==> src/rtl/radio_seq_pkg.sv <==
// Shared types and default timing for the radio enable sequencer.
// State encodings double as the debug state_o value.
package radio_seq_pkg;

    typedef enum logic [2:0] {
        S_IDLE   = 3'd0,
        S_LDO_UP = 3'd1,
        S_PLL_UP = 3'd2,
        S_GAP    = 3'd3,
        S_ACTIVE = 3'd4,
        S_PWR_DN = 3'd5
    } state_t;

    localparam int DEF_CNT_W       = 8;
    localparam int DEF_LDO_SETTLE  = 20;
    localparam int DEF_PLL_TIMEOUT = 200;
    localparam int DEF_SWITCH_GAP  = 4;
    localparam int DEF_PWRDN_HOLD  = 8;

endpackage

==> src/rtl/seq_down_counter.sv <==
// Loadable down-counter that saturates at zero.
// Shared by every timed state of the sequencer.
module seq_down_counter #(
    parameter int CNT_W = 8
) (
    input  logic             i_clk,
    input  logic             i_rst_n,
    input  logic             i_load,
    input  logic [CNT_W-1:0] i_load_val,
    input  logic             i_dec,
    output logic             o_zero
);

    logic [CNT_W-1:0] r_cnt;

    always_ff @(posedge i_clk) begin
        if (!i_rst_n) begin
            r_cnt <= '0;
        end else if (i_load) begin
            r_cnt <= i_load_val;
        end else if (i_dec && (r_cnt != '0)) begin
            r_cnt <= r_cnt - 1'b1;
        end
    end

    assign o_zero = (r_cnt == '0);

endmodule

==> src/rtl/radio_enable_sequencer.sv <==
// Radio front-end power sequencer: LDO, PLL, lock wait, then RX/TX path.
// All outputs registered; break-before-make on direction change.
module radio_enable_sequencer
    import radio_seq_pkg::*;
#(
    parameter int CNT_W       = DEF_CNT_W,
    parameter int LDO_SETTLE  = DEF_LDO_SETTLE,
    parameter int PLL_TIMEOUT = DEF_PLL_TIMEOUT,
    parameter int SWITCH_GAP  = DEF_SWITCH_GAP,
    parameter int PWRDN_HOLD  = DEF_PWRDN_HOLD
) (
    input  logic       ck,
    input  logic       rst_n,
    input  logic       radio_en_s2,
    input  logic       rx_en_s2,
    input  logic       pll_lock,
    input  logic       clr_err,
    output logic       ldo_en,
    output logic       pll_en,
    output logic       rx_path_en,
    output logic       tx_path_en,
    output logic       radio_ready,
    output logic       timeout_err,
    output logic [2:0] state_o
);

    localparam int MAX_CNT = (1 << CNT_W) - 1;

    if (LDO_SETTLE < 1 || LDO_SETTLE > MAX_CNT ||
        PLL_TIMEOUT < 1 || PLL_TIMEOUT > MAX_CNT ||
        SWITCH_GAP < 1 || SWITCH_GAP > MAX_CNT ||
        PWRDN_HOLD < 1 || PWRDN_HOLD > MAX_CNT) begin : g_bad_param
        $error("radio_enable_sequencer: timing parameter out of range");
    end

    localparam logic [CNT_W-1:0] LD_LDO = CNT_W'(LDO_SETTLE - 1);
    localparam logic [CNT_W-1:0] LD_PLL = CNT_W'(PLL_TIMEOUT - 1);
    localparam logic [CNT_W-1:0] LD_GAP = CNT_W'(SWITCH_GAP - 1);
    localparam logic [CNT_W-1:0] LD_PD  = CNT_W'(PWRDN_HOLD - 1);

    state_t r_state;
    logic   r_ldo_en;
    logic   r_pll_en;
    logic   r_rx_en;
    logic   r_tx_en;
    logic   r_ready;
    logic   r_err;
    logic   r_lockout;
    logic   r_dir;

    state_t           w_nxt_state;
    logic             w_ldo_en;
    logic             w_pll_en;
    logic             w_rx_en;
    logic             w_tx_en;
    logic             w_ready;
    logic             w_lockout;
    logic             w_dir;
    logic             w_set_err;
    logic             w_go_pd;
    logic             w_load;
    logic [CNT_W-1:0] w_load_val;
    logic             w_zero;

    seq_down_counter #(
        .CNT_W (CNT_W)
    ) u_cnt (
        .i_clk      (ck),
        .i_rst_n    (rst_n),
        .i_load     (w_load),
        .i_load_val (w_load_val),
        .i_dec      (!w_load),
        .o_zero     (w_zero)
    );

    always_comb begin
        w_nxt_state = r_state;
        w_ldo_en    = r_ldo_en;
        w_pll_en    = r_pll_en;
        w_rx_en     = r_rx_en;
        w_tx_en     = r_tx_en;
        w_ready     = r_ready;
        w_lockout   = r_lockout;
        w_dir       = r_dir;
        w_set_err   = 1'b0;
        w_go_pd     = 1'b0;
        w_load      = 1'b0;
        w_load_val  = '0;
        unique case (r_state)
            S_IDLE: begin
                if (!radio_en_s2) begin
                    w_lockout = 1'b0;
                end else if (!r_lockout) begin
                    w_nxt_state = S_LDO_UP;
                    w_ldo_en    = 1'b1;
                    w_load      = 1'b1;
                    w_load_val  = LD_LDO;
                end
            end
            S_LDO_UP: begin
                if (!radio_en_s2) begin
                    w_go_pd = 1'b1;
                end else if (w_zero) begin
                    w_nxt_state = S_PLL_UP;
                    w_pll_en    = 1'b1;
                    w_load      = 1'b1;
                    w_load_val  = LD_PLL;
                end
            end
            S_PLL_UP: begin
                if (!radio_en_s2) begin
                    w_go_pd = 1'b1;
                end else if (pll_lock) begin
                    w_nxt_state = S_GAP;
                    w_load      = 1'b1;
                    w_load_val  = LD_GAP;
                end else if (w_zero) begin
                    w_set_err = 1'b1;
                    w_lockout = 1'b1;
                    w_go_pd   = 1'b1;
                end
            end
            S_GAP: begin
                if (!radio_en_s2) begin
                    w_go_pd = 1'b1;
                end else if (w_zero) begin
                    w_nxt_state = S_ACTIVE;
                    w_rx_en     = rx_en_s2;
                    w_tx_en     = !rx_en_s2;
                    w_ready     = 1'b1;
                    w_dir       = rx_en_s2;
                end
            end
            S_ACTIVE: begin
                if (!radio_en_s2) begin
                    w_go_pd = 1'b1;
                end else if (!pll_lock) begin
                    w_set_err = 1'b1;
                    w_lockout = 1'b1;
                    w_go_pd   = 1'b1;
                end else if (rx_en_s2 != r_dir) begin
                    w_nxt_state = S_GAP;
                    w_rx_en     = 1'b0;
                    w_tx_en     = 1'b0;
                    w_ready     = 1'b0;
                    w_load      = 1'b1;
                    w_load_val  = LD_GAP;
                end
            end
            S_PWR_DN: begin
                if (w_zero) begin
                    w_nxt_state = S_IDLE;
                    w_ldo_en    = 1'b0;
                end
            end
            default: begin
                w_nxt_state = S_IDLE;
                w_ldo_en    = 1'b0;
                w_pll_en    = 1'b0;
                w_rx_en     = 1'b0;
                w_tx_en     = 1'b0;
                w_ready     = 1'b0;
            end
        endcase
        // LDO held on while everything downstream is already off
        if (w_go_pd) begin
            w_nxt_state = S_PWR_DN;
            w_ldo_en    = 1'b1;
            w_pll_en    = 1'b0;
            w_rx_en     = 1'b0;
            w_tx_en     = 1'b0;
            w_ready     = 1'b0;
            w_load      = 1'b1;
            w_load_val  = LD_PD;
        end
    end

    always_ff @(posedge ck) begin
        if (!rst_n) begin
            r_state   <= S_IDLE;
            r_ldo_en  <= 1'b0;
            r_pll_en  <= 1'b0;
            r_rx_en   <= 1'b0;
            r_tx_en   <= 1'b0;
            r_ready   <= 1'b0;
            r_err     <= 1'b0;
            r_lockout <= 1'b0;
            r_dir     <= 1'b0;
        end else begin
            r_state   <= w_nxt_state;
            r_ldo_en  <= w_ldo_en;
            r_pll_en  <= w_pll_en;
            r_rx_en   <= w_rx_en;
            r_tx_en   <= w_tx_en;
            r_ready   <= w_ready;
            r_lockout <= w_lockout;
            r_dir     <= w_dir;
            if (w_set_err) begin
                r_err <= 1'b1;
            end else if (clr_err) begin
                r_err <= 1'b0;
            end
        end
    end

    assign ldo_en      = r_ldo_en;
    assign pll_en      = r_pll_en;
    assign rx_path_en  = r_rx_en;
    assign tx_path_en  = r_tx_en;
    assign radio_ready = r_ready;
    assign timeout_err = r_err;
    assign state_o     = r_state;

endmodule
==> config.mk <==
export PLATFORM = ihp-sg13g2
export DESIGN_NAME = radio_enable_sequencer
export DESIGN_NICKNAME = d
export VERILOG_FILES = /design/src/rtl/radio_seq_pkg.sv /design/src/rtl/seq_down_counter.sv /design/src/rtl/radio_enable_sequencer.sv
export SDC_FILE = /design/constraint.sdc
export NUM_CORES = 1
export LEC_CHECK = 0
export BUFFER_PORTS_ARGS = -buffer_cell sg13g2_buf_2
export CAP_MARGIN = 40
export CORE_MARGIN = 17
export CORE_UTILIZATION = 46
export CTS_CLUSTER_DIAMETER = 150
export DETAILED_ROUTE_END_ITERATION = 12
export PLACE_DENSITY = 0.75
export SLEW_MARGIN = 30
export SYNTH_ARGS = -nofsm -noshare
export SYNTH_HDL_FRONTEND = slang
export SYNTH_SLANG_ARGS = --single-unit
==> constraint.sdc <==
create_clock -name ck -period 1.4 [get_ports ck]
set_input_delay 0.07 -clock ck [delete_from_list [all_inputs] [get_ports ck]]
set_output_delay 0.07 -clock ck [all_outputs]
set_load 0.02 [all_outputs]
---- Word level (Yosys, flattened, before mapping) ----
Index checks and enable logic that the tools add are counted.
storage, ports and cells
  bits of input ports ..................... 6
  flip-flop bits (word level) ............. 19
  logic and storage cells ................. 144
cells by class
  muxes and demuxes ....................... 73
  add/subtract/negate cells ............... 1
  eq/ne operators ......................... 35
  bitwise logic cells ..................... 3
  reduce and logical (&&, ||, !) cells .... 21
operators by type and width
  kind                 count
  $mux 8               5
  $mux 3               13
  $mux 1               37
  $pmux 8 s4           1
  $ne 3x3->1 const B   9
  $ne 2x2->1 const B   12
  $reduce_and 12->1    2
  $pmux 1 s3           6
  $pmux 3 s6           1
  $mux 2               5
  $mux 5               2
  $ne 2x1->1 const B   5
  $ne 3x2->1 const B   3
  $logic_not 8->1      1
  $reduce_bool 8->1    1
  $reduce_or 4->1      2
  $sub 8x1->8 const B  1
  $reduce_and 7->1     1
  $eq 3x2->1 const B   2
  $eq 3x3->1 const B   2
  $reduce_and 3->1     2
  $reduce_and 6->1     1
  $reduce_or 5->1      1
  $pmux 1 s2           2
  11 further kinds     16

---- Depth between registers and ports, before layout ----
Gate-level depths: netlist of the first run.
  depth in word-level cells ............... 10
  mapped depth ............................ 8
  gate-level depth less buffers ........... 6

---- Modules after synthesis ----
From an unflattened synthesis of the first run, not the netlist that was laid out.
second synthesis, totals
  cell total of the unflattened synthesis .. 164
  area, all modules ....................... 2344.0 um2
by module, submodules not included
  module                  area each (um2)  seq. area each (um2)  times used  cells each
  radio_enable_sequencer  1464.1           538.9                 1           105
  seq_down_counter        879.9            391.9                 1           59

---- Worst setup path after synthesis of the first run ----
OpenSTA, ideal clock, no wires.
  kind .................................... reg-to-reg
  from .................................... register u_cnt.r_cnt[0]
  to ...................................... register u_cnt.r_cnt[4]
  slack ................................... 158 ps
  clock period less this slack ............ 1242 ps
  stages on the path, launching flop included .. 8
  arrival time ............................ 1104 ps
  path buffers ............................ 2
  library setup time ...................... 138 ps
  cell sequence ........................... dfrbpq_1 -> or4_1 -> buf_4 -> nor4_2 -> a221oi_1 -> buf_4 -> nor2b_2 -> a221oi_1
on the way
  longest elaborated chain between the ends .. 9
  elaborated cells between the ends (all ways) .. 16
  those cells by class .................... add/sub: 1; mux: 10; reduce/logical: 5
RTL lines
  element                             line                                                          source
  start: declaration                  seq_down_counter.sv:14                                        logic [CNT_W-1:0] r_cnt;
  start signal: assignment            seq_down_counter.sv:20                                        r_cnt <= i_load_val;
  start signal: assignment            seq_down_counter.sv:22                                        r_cnt <= r_cnt - 1'b1;
  $logic_not 8->1                     seq_down_counter.sv:26                                        assign o_zero = (r_cnt == '0);
  $mux 1                              radio_enable_sequencer.sv:103, radio_enable_sequencer.sv:117
  $mux 1                              radio_enable_sequencer.sv:113                                 end else if (pll_lock) begin
  $mux 1                              radio_enable_sequencer.sv:111                                 if (!radio_en_s2) begin
  $pmux 1 s3                          radio_enable_sequencer.sv:89                                  unique case (r_state)
  $mux 1                              radio_enable_sequencer.sv:166                                 if (w_go_pd) begin
  $logic_not 1->1                     radio_enable_sequencer.sv:72                                  .i_dec (!w_load),
  $logic_and 1x1->1                   seq_down_counter.sv:21                                        end else if (i_dec && (r_cnt != '0)) begin
  $reduce_bool 2->1 (no source line)  -
Parallel ways exist; a longest one is shown, timed or not. The select of a mux whose other input is x is not followed.
A chain may end at the register's enable or synchronous reset.

---- Worst setup path in the final report of the first run ----
  from .................................... register u_cnt.r_cnt[3]
  to ...................................... register u_cnt.r_cnt[6]
The elaborated chain is that of the path after synthesis.

==> results of run 1 <==
[repair_timing]
action / CTS / global route
hold endpoints to repair: 0 / 0
hold buffers: 0 / 0
gates resized for setup: 0 / 10
setup buffers: 0 / 14
setup endpoints to repair: 0 / 11
[state kept, by name, summed over array words and instances, names as in the netlist]
register     cells
u_cnt.r_cnt      8
state_o          3
ldo_en           1
pll_en           1
r_dir            1
r_lockout        1
radio_ready      1
rx_path_en       1
timeout_err      1
tx_path_en       1
[final cells by class]
class                      count  area [sq um]
clock buffer                   5         72.58
clock inverter                 1         5.443
fill                         281          1947
inverter                      11         61.69
multi-input combinational    123          1246
sequential                    19         932.6
tie                           19         137.9
timing repair buffer          43         364.7
[stage by stage]
step / util, % / setup TNS (ns) / worst slack (ns)
after floorplan: - / 0 / 0.1575
after global placement: 54.53 / 0 / 0.1079
after detailed placement: 54.53 / 0 / 0.06266
after CTS: 56.16 / 0 / 0.03451
after global routing: 59.17 / -0.05090 / -0.03078
final: 59.17 / 0 / 0.07939
[layer usage]
layer / global-route usage (%) / vias to the layer above / part of all wire (%)
Metal4: 0.2681 / 0 / 7.9
Metal3: 9.085 / 55 / 40
Metal1: - / 684 / -
Metal5: 0 / - / 0
Metal2: 16.31 / 594 / 52
[how the worst max path moves through the flow]
stage / start / end / slack [ns] / cells after the start
after floorplan: u_cnt.r_cnt[0] / u_cnt.r_cnt[4] / 0.16 / 7
after global placement: u_cnt.r_cnt[4] / r_dir / 0.11 / 6
after detailed placement: u_cnt.r_cnt[0] / u_cnt.r_cnt[4] / 0.06 / 7
after CTS: u_cnt.r_cnt[0] / u_cnt.r_cnt[4] / 0.03 / 7
after global routing: state_o[1] / u_cnt.r_cnt[4] / -0.03 / 6
final: u_cnt.r_cnt[3] / u_cnt.r_cnt[6] / 0.08 / 7
[logic make-up (layout without fill, tap and decap cells)]
| kind of cell | Yosys count | in the layout | share of synthesized area [%] |
|---|---|---|---|
| other cells | 1 | 19 | 0.3145 |
| flops | 19 | 19 | 40.33 |
| xor+xnor | 4 | 4 | 2.516 |
| simple gates | 76 | 76 | 30.66 |
| mux | 3 | 3 | 2.359 |
| compound gates | 40 | 40 | 17.92 |
| buf+inv | 19 | 60 | 5.897 |
[synth_stat cells]
library cell / number
nand2_1: 12
nand2b_1: 5
nand3_1: 7
nor3_2: 1
mux2_1: 3
nor2b_2: 1
buf_1: 4
or3_2: 1
nor4_1: 2
a22oi_1: 3
or4_1: 2
or3_1: 1
dfrbpq_1: 19
and4_2: 1
xor2_1: 2
buf_4: 2
a221oi_1: 6
nand4_1: 2
buf_2: 2
a21oi_2: 1
or2_2: 1
a21o_1: 2
tiehi: 1
nor4_2: 1
a21oi_1: 14
nor2_1: 16
nand2b_2: 1
or2_1: 1
and2_1: 7
o21ai_1: 14
nand3b_1: 1
nor2b_1: 4
nor3_1: 9
xnor2_1: 2
inv_1: 11
[where the power goes]
part           internal, mW  switching (mW)  total, mW
combinational         0.572           0.705       1.28
sequential            0.931          0.0813       1.01
clock                 0.133           0.122      0.255
total                  1.64           0.908       2.54
==> metrics.md, run 1 <==
| Metric | Value |
|---|---|
| Status | finished clean |
| Skew-Pair Late Insertion Delay | 0.19 ns |
| Metal2 Wirelength | 2480 um |
| Clk pin slew, worst setup/hold paths | 0.04 ns |
| Fmax | 757.2 MHz |
| Post-Synthesis Cells | 162 |
| Via count | 1333 |
| Die area | 0.01099 sq mm |
| Clock buffer depth | 2 |
| Routed Wire Length | 4757 um |
| Hold WS | 0.06956 ns |
| Kind of critical path | register to register |
| PortBufs | 14 |
| Setup crit start kind | register |
| First-pass DRT Iterations | 4 |
| Max-fanout violation count | 0 |
| Vias in the first global route | 1250 |
| #FFs+latches synth | 19 |
| Placer Congestion | 0.4715 |
| Critical path's slowest cell | or4_1 |
| Final period util | 94.33% |
| Detailed Route Iter0 Violations | 137 |
| Critical Path, Cell by Cell | or4_1 -> nor4_2 -> buf_2 -> nand2_1 -> a21oi_2 -> nor2b_2 -> a221oi_1 |
| Setup Skew | 0.003902 ns |
| Worst Hold Path Cells | 2 |
| Grt total ovfl | 0 |
| Final net count | 228 |
| Slew Limit Fails | 0 |
| Hold Path End | tx_path_en |
| Clk sink count | 19 |
| Post-Syn Area | 0.002308 sq mm |
| Inst Count DP | 201 |
| Largest net degree at the start of global routing | 9 |
| CTS Buf Count | 5 |
| Least-Margin Pin Slew | 0.2507 ns |
| Synthesized area per cell | 14.25 sq um |
| Crit. End Element | register |
| FF-to-FF End | u_cnt.r_cnt[6] |
| Leakage Power | 131.1 nW |
| Most common cell after layout, fill and taps aside | buf_2 |
| Tap cells | 0 |
| Initial Util | 48.40% |
| H-tree level count | 2 |
| Root Driver | buf_4 |
| First-pass GRT wire length | 7380 um |
| I/O pin total | 15 |
| Critical path arrival | 1.36 ns |
| Worst-case reg-to-reg path depth | 7 |
| MaxCap Viol Count | 0 |
| CP bufs+invs | 1 |
| Max transition margin | 90.00% |
| Top post-synthesis cells by area | dfrbpq_1 40%, a21oi_1 5.5%, o21ai_1 5.5% |
| Layout Cells excl Fill | 221 |
| Total power | 2.544 mW |
| Total track usage | 6.175% |
| TritonCTS clock tree | built |
| HP Class | input pin to register |
| Max FO, Critical Path | 5 |
| Delay-heaviest family, CP | simple AND/OR/NAND/NOR gates |
| Area share of the largest cell type after synthesis | 40.33% |
| Die width | 104.8 um |
| Design area | 0.002821 sq mm |
| Hpwl dp | 3566 um |
| Most frequent cells in the layout | 21 x buf_2, 20 x buf_1, 19 x tiehi |
| Via-per-instance ratio | 6.032 |
| Worst EP required | 1.44 ns |
| Placement Cell Area | 0.002600 sq mm |
| P&R area growth vs syn | 22.25% |
| Drc violations | 0 |
| Max VDD drop | 7.649 mV |
| DRT antenna net count | 0 |
| Metal3 WL | 1900 um |
| Warnings, synthesis | 1 |
| Final Setup Violations | 0 |
| Reg2reg setup slack | 0.08 ns |
| Share of layout cells above drive strength 1 | 18.10% |
| Total power per unit cell area | 901.8 mW/mm^2 |
| Antenna cells | 0 |
| RR Startpoint | u_cnt.r_cnt[3] |
| Fin crit period | 1.321 ns |
| Core Footprint | 0.004768 sq mm |
| Site Rows | 18 |
| Die H | 104.8 um |
| Hold Startpoint | rx_en_s2 |
| Metal4 Wirelength | 375 um |
| Final Hold Viols | 0 |
| Sequential share of the synthesized area | 40.33% |
| Routed length per instance | 21.52 um |
| Initial antenna violation count | 0 |
| Leading area contributor after synthesis | dfrbpq_1 |
| Crit path largest cell delay | 0.24 ns |
| Count of cell types in the netlist | 35 |
(Power assumes the default switching activity.)
==> run 2: changes to the inputs <==
BUFFER_PORTS_ARGS = -buffer_cell sg13g2_buf_4   (was -buffer_cell sg13g2_buf_2)
==> run 2 against run 1 <==
Compared with the run above: via count down 3.1%; sequential share of layout area rose by 0.52 points; die area did not move; clock skew grew 0.00076 ns; first-iteration DRC count down 37%; design area shrank 1.2%; flip-flop and latch count is the same; worst setup slack gained 0.0043 ns; clock power rose by 3%.
==> metrics.md, run 2 (synthesis results as in run 1) <==
| Metric | Value |
|---|---|
| Layout Cells excl Fill | 210 |
| DRT antenna net count | 0 |
| Skew-Pair Late Insertion Delay | 0.19 ns |
| Setup Skew | 0.004660 ns |
| Setup crit start kind | register |
| PortBufs | 14 |
| Placer Congestion | 0.4710 |
| Final Hold Viols | 0 |
| Total power | 2.465 mW |
| Via-per-instance ratio | 6.152 |
| Total track usage | 6.290% |
| HP Class | input pin to register |
| Clock buffer depth | 2 |
| Slew Limit Fails | 0 |
| Tap cells | 0 |
| Die area | 0.01099 sq mm |
| Root Driver | buf_4 |
| Antenna cells | 0 |
| Worst EP required | 1.47 ns |
| Max FO, Critical Path | 7 |
| Design area | 0.002789 sq mm |
| Final net count | 217 |
| Critical Path, Cell by Cell | nor3_1 -> nand3_1 -> buf_2 -> a22oi_1 -> and2_1 -> a21o_1 -> a221oi_1 |
| Drc violations | 0 |
| MaxCap Viol Count | 0 |
| Final period util | 94.02% |
| Most flop-heavy register | u_cnt.r_cnt |
| Critical path's slowest cell | a22oi_1 |
| Largest net degree at the start of global routing | 9 |
| Placement Cell Area | 0.002693 sq mm |
| Site Rows | 18 |
| Hold WS | 0.05304 ns |
| Final Setup Violations | 0 |
| Metal2 Wirelength | 2486 um |
| P&R area growth vs syn | 20.83% |
| Metal3 WL | 1819 um |
| Routed length per instance | 21.37 um |
| Filler cell count | 266 |
| Fin crit period | 1.316 ns |
| Die width | 104.8 um |
| TritonCTS clock tree | built |
| H-tree level count | 2 |
| Clk pin slew, worst setup/hold paths | 0.04 ns |
| Fmax | 759.7 MHz |
| Inst Count DP | 203 |
| CTS Buf Count | 5 |
| Share of layout cells above drive strength 1 | 16.67% |
| Detailed Route Iter0 Violations | 86 |
| Crit. End Element | register |
| Via count | 1292 |
| Hpwl dp | 3619 um |
| Max transition margin | 88.71% |
| Crit path largest cell delay | 0.23 ns |
| Die H | 104.8 um |
| Top layer in use | Metal4 |
| Delay-heaviest family, CP | simple AND/OR/NAND/NOR gates |
| Grt total ovfl | 0 |
| Initial antenna violation count | 0 |
| Critical path arrival | 1.38 ns |
| Max-fanout violation count | 0 |
| Metal4 Wirelength | 182 um |
| Core Footprint | 0.004768 sq mm |
| Max VDD drop | 8.757 mV |
| Leakage Power | 137.9 nW |
| RSZ-0062 raised after global routing | yes |
| Routed Wire Length | 4487 um |
| CP bufs+invs | 1 |
| First-pass GRT wire length | 7480 um |
| Status | finished clean |
| Most frequent cells in the layout | 19 x buf_4, 19 x tiehi, 16 x nor2_1, 16 x dfrbpq_1 |
| Total power per unit cell area | 884.1 mW/mm^2 |
| Clk sink count | 19 |
| Least-Margin Pin Slew | 0.2830 ns |
| Fin util | 58.49% |
| Kind of critical path | register to register |
| Hold_buf cts | 0 |
| I/O pin total | 15 |
| Max FFs per register | 8 |
| Vias in the first global route | 1249 |
| First-pass DRT Iterations | 4 |
| Initial Util | 48.40% |
==> run 2: cell count changes in the layout (fill, tap and decap cells not counted), sizes merged <==
cell and change:
buf -11
==> run 2: metrics by stage <==
| stage | TNS (ns) | worst slack, ns |
|---|---|---|
| floorplan | 0 | 0.1575 |
| global placement | 0 | 0.1383 |
| detailed placement | 0 | 0.07748 |
| CTS | 0 | 0.05831 |
| global route | -0.02200 | -0.02200 |
| finish | 0 | 0.08367 |
==> run 2: layout make-up <==
class	instances	area (sq um)	area share (%)
tie	19	137.9	4.945
inverter	11	59.88	2.147
sequential	19	936.2	33.57
clock inverter	1	5.443	0.1952
multi-input combinational	123	1234	44.24
timing repair buffer	32	342.9	12.30
clock buffer	5	72.58	2.602
==> run 2: worst register-to-register path, stage by stage, from the launching register on <==
cell and delay (ns):
dfrbpq_1 0.21, nor3_1 0.16, nand3_1 0.16, buf_2 0.12, a22oi_1 0.23, and2_1 0.15, a21o_1 0.12, a221oi_1 0.04
==> run 2: final timing paths <==
kind | start | end | slack, ns | cells after the start
worst min register to register | radio_ready | radio_ready | 0.30 | 2
worst min-delay path | rx_en_s2 | tx_path_en | 0.05 | 2
worst max-delay path | u_cnt.r_cnt[1] | u_cnt.r_cnt[6] | 0.08 | 7
worst max register to register | u_cnt.r_cnt[1] | u_cnt.r_cnt[6] | 0.08 | 7
==> run 2: repair_timing <==
item | in CTS | in global routing
setup buffers | 0 | 1
endpoints found under the setup margin | 0 | 8
gates resized for setup | 0 | 5
==> run 2: per-layer routing <==
metal   vias to the layer above  track usage, %
Metal1                      658               -
Metal2                      584           17.20
Metal3                       50           9.018
Metal4                        0               0
Metal5                        -               0
==> run 2: power breakdown <==
group,internal [mW],total (mW),switching (mW)
Sequential,0.934,1.03,0.0992
Combinational,0.517,1.17,0.652
Clock,0.133,0.263,0.129
==> run 3: changes to the inputs <==
CELL_PAD_IN_SITES_DETAIL_PLACEMENT = 1   (was unset)
CELL_PAD_IN_SITES_GLOBAL_PLACEMENT = 2   (was unset)
CORE_ASPECT_RATIO = 0.9   (was unset)
CORE_MARGIN = 20   (was 17)
CORE_UTILIZATION = 37   (was 46)
PLACE_DENSITY = 0.89   (was 0.75)
==> run 3 against run 2 <==
Compared with the run above: combinational power rose by 15%; register-to-register slack worse by 0.04 ns; clock power increased by 2%; flip-flop and latch count unchanged; clock-buffer cell count stayed put; core utilization down 9.7 points; design area increased by 4.2%; non-clock buffer count rose by 13; routed wire length grew 29%; total power up 7.3%; cell count up 6.2%; critical endpoint unchanged; largest cell class unchanged; largest power group unchanged; highest routed layer unchanged.
==> metrics.md, run 3 (synthesis results as in run 1) <==
| Metric | Value |
|---|---|
| Setup Skew | 0.004933 ns |
| Share of layout cells above drive strength 1 | 17.94% |
| Largest net degree at the start of global routing | 9 |
| Routed length per instance | 26.00 um |
| Detailed Route Iter0 Violations | 87 |
| Multi-input gate area | 0.001257 sq mm |
| Core Footprint | 0.005964 sq mm |
| First-pass GRT wire length | 8517 um |
| Max transition margin | 88.26% |
| Clock buffer depth | 2 |
| Die area | 0.01416 sq mm |
| Skew-Pair Late Insertion Delay | 0.19 ns |
| Drc violations | 0 |
| Reg area | 938.0 sq um |
| Final period util | 96.86% |
| Fmax | 737.5 MHz |
| Antenna cells | 0 |
| P&R area growth vs syn | 25.94% |
| Max FO, Critical Path | 5 |
| Via-per-instance ratio | 6.126 |
| Total power | 2.646 mW |
| CTS Buf Count | 5 |
| H-tree level count | 2 |
| Root Driver | buf_4 |
| Clk sink count | 19 |
| RSZ-0062 raised after global routing | yes |
| Fin crit period | 1.356 ns |
| DRT antenna net count | 0 |
| Crit. End Element | register |
| Leakage Power | 178.5 nW |
| PortBufs | 14 |
| Setup crit start kind | register |
| Least-Margin Pin Slew | 0.2943 ns |
| Total power per unit cell area | 910.3 mW/mm^2 |
| Final Hold Viols | 0 |
| Pre-CTS WS | -0.005376 ns |
| Final net count | 230 |
| Via count | 1366 |
| Kind of critical path | register to register |
| Most frequent cells in the layout | 28 x buf_1, 19 x buf_4, 19 x tiehi |
| Max-fanout violation count | 0 |
| I/O pin total | 15 |
| Critical path arrival | 1.41 ns |
| MaxCap Viol Count | 0 |
| Total track usage | 5.489% |
| Max VDD drop | 13.71 mV |
| Placer Congestion | 0.4988 |
| Initial Util | 38.70% |
| First-pass DRT Iterations | 4 |
| Final Setup Violations | 0 |
| Grt total ovfl | 0 |
| Clk pin slew, worst setup/hold paths | 0.04 ns |
| Die H | 114.9 um |
| Worst EP required | 1.45 ns |
| Max FFs per register | 8 |
| Vias in the first global route | 1374 |
| Hold_buf cts | 0 |
| HP Class | input pin to register |
| Tap cells | 0 |
| TritonCTS clock tree | built |
| Slew Limit Fails | 0 |
| Most flop-heavy register | u_cnt.r_cnt |
| Die width | 123.3 um |
| Initial antenna violation count | 0 |
| Hold WS | 0.04753 ns |
| Status | finished clean |
| Routed Wire Length | 5798 um |
| Final worst slack | 0.04398 ns |
| Most common cell after layout, fill and taps aside | buf_1 |
| Filler cell count | 447 |
| Hpwl dp | 4323 um |
| Site Rows | 19 |
[run 3: cell count changes in the layout (fill, tap and decap cells not counted), sizes merged]
| cell | before | now |
|---|---|---|
| buf | 37 | 50 |
[run 3: report_power, final]
part	total [mW]	switching (mW)	internal, mW
sequential	1.03	0.0941	0.935
combinational	1.35	0.770	0.578
clock	0.269	0.135	0.134
total	2.65	0.999	1.65
[run 3: repair_timing]
item	in CTS	in global routing
setup buffers	2	9
pin swaps	1	8
setup endpoints to repair	2	9
gates resized for setup	0	12
[run 3: metrics by stage]
step | std cells | setup TNS [ns] | utilization, % | instance area (sq um)
after global placement | 206 | 0 | 45.48 | 2713
after global routing | 223 | -0.2668 | 48.74 | 2907
after CTS | 214 | 0 | 47.03 | 2805
after detailed placement | 206 | -0.005376 | 45.48 | 2713
after floorplan | 180 | 0 | - | 2439
final | 223 | 0 | 48.74 | 2907
[run 3: final cells by class]
type	count	share of cell area, %
Multi-Input combinational cell	123	43.26
Sequential cell	19	32.27
Timing Repair Buffer	45	14.92
Tie cell	19	4.744
Clock buffer	5	2.497
Inverter	11	2.122
Clock inverter	1	0.1873
[run 3: path summary, 6_finish.rpt]
kind,endpoint,depth (start not counted),from,slack [ns]
worst max register to register,u_cnt.r_cnt[6],7,u_cnt.r_cnt[2],0.04
worst min register to register,rx_path_en,2,rx_path_en,0.29
worst max-delay path,u_cnt.r_cnt[6],7,u_cnt.r_cnt[2],0.04
worst min-delay path,tx_path_en,2,rx_en_s2,0.05
[run 3: routing by layer]
metal	up-vias	wire, um	track usage, %
Metal1	685	-	-
Metal2	646	3177	14.83
Metal3	35	2429	8.193
Metal4	0	191	0
Metal5	-	0	0
[run 3: critical path: stages, from the launching register on]
cell and delay, ns:
dfrbpq_2 0.20, or4_1 0.23, nor4_2 0.20, buf_1 0.12, nand2_1 0.06, a21oi_2 0.15
nor2b_2 0.09, a221oi_1 0.15
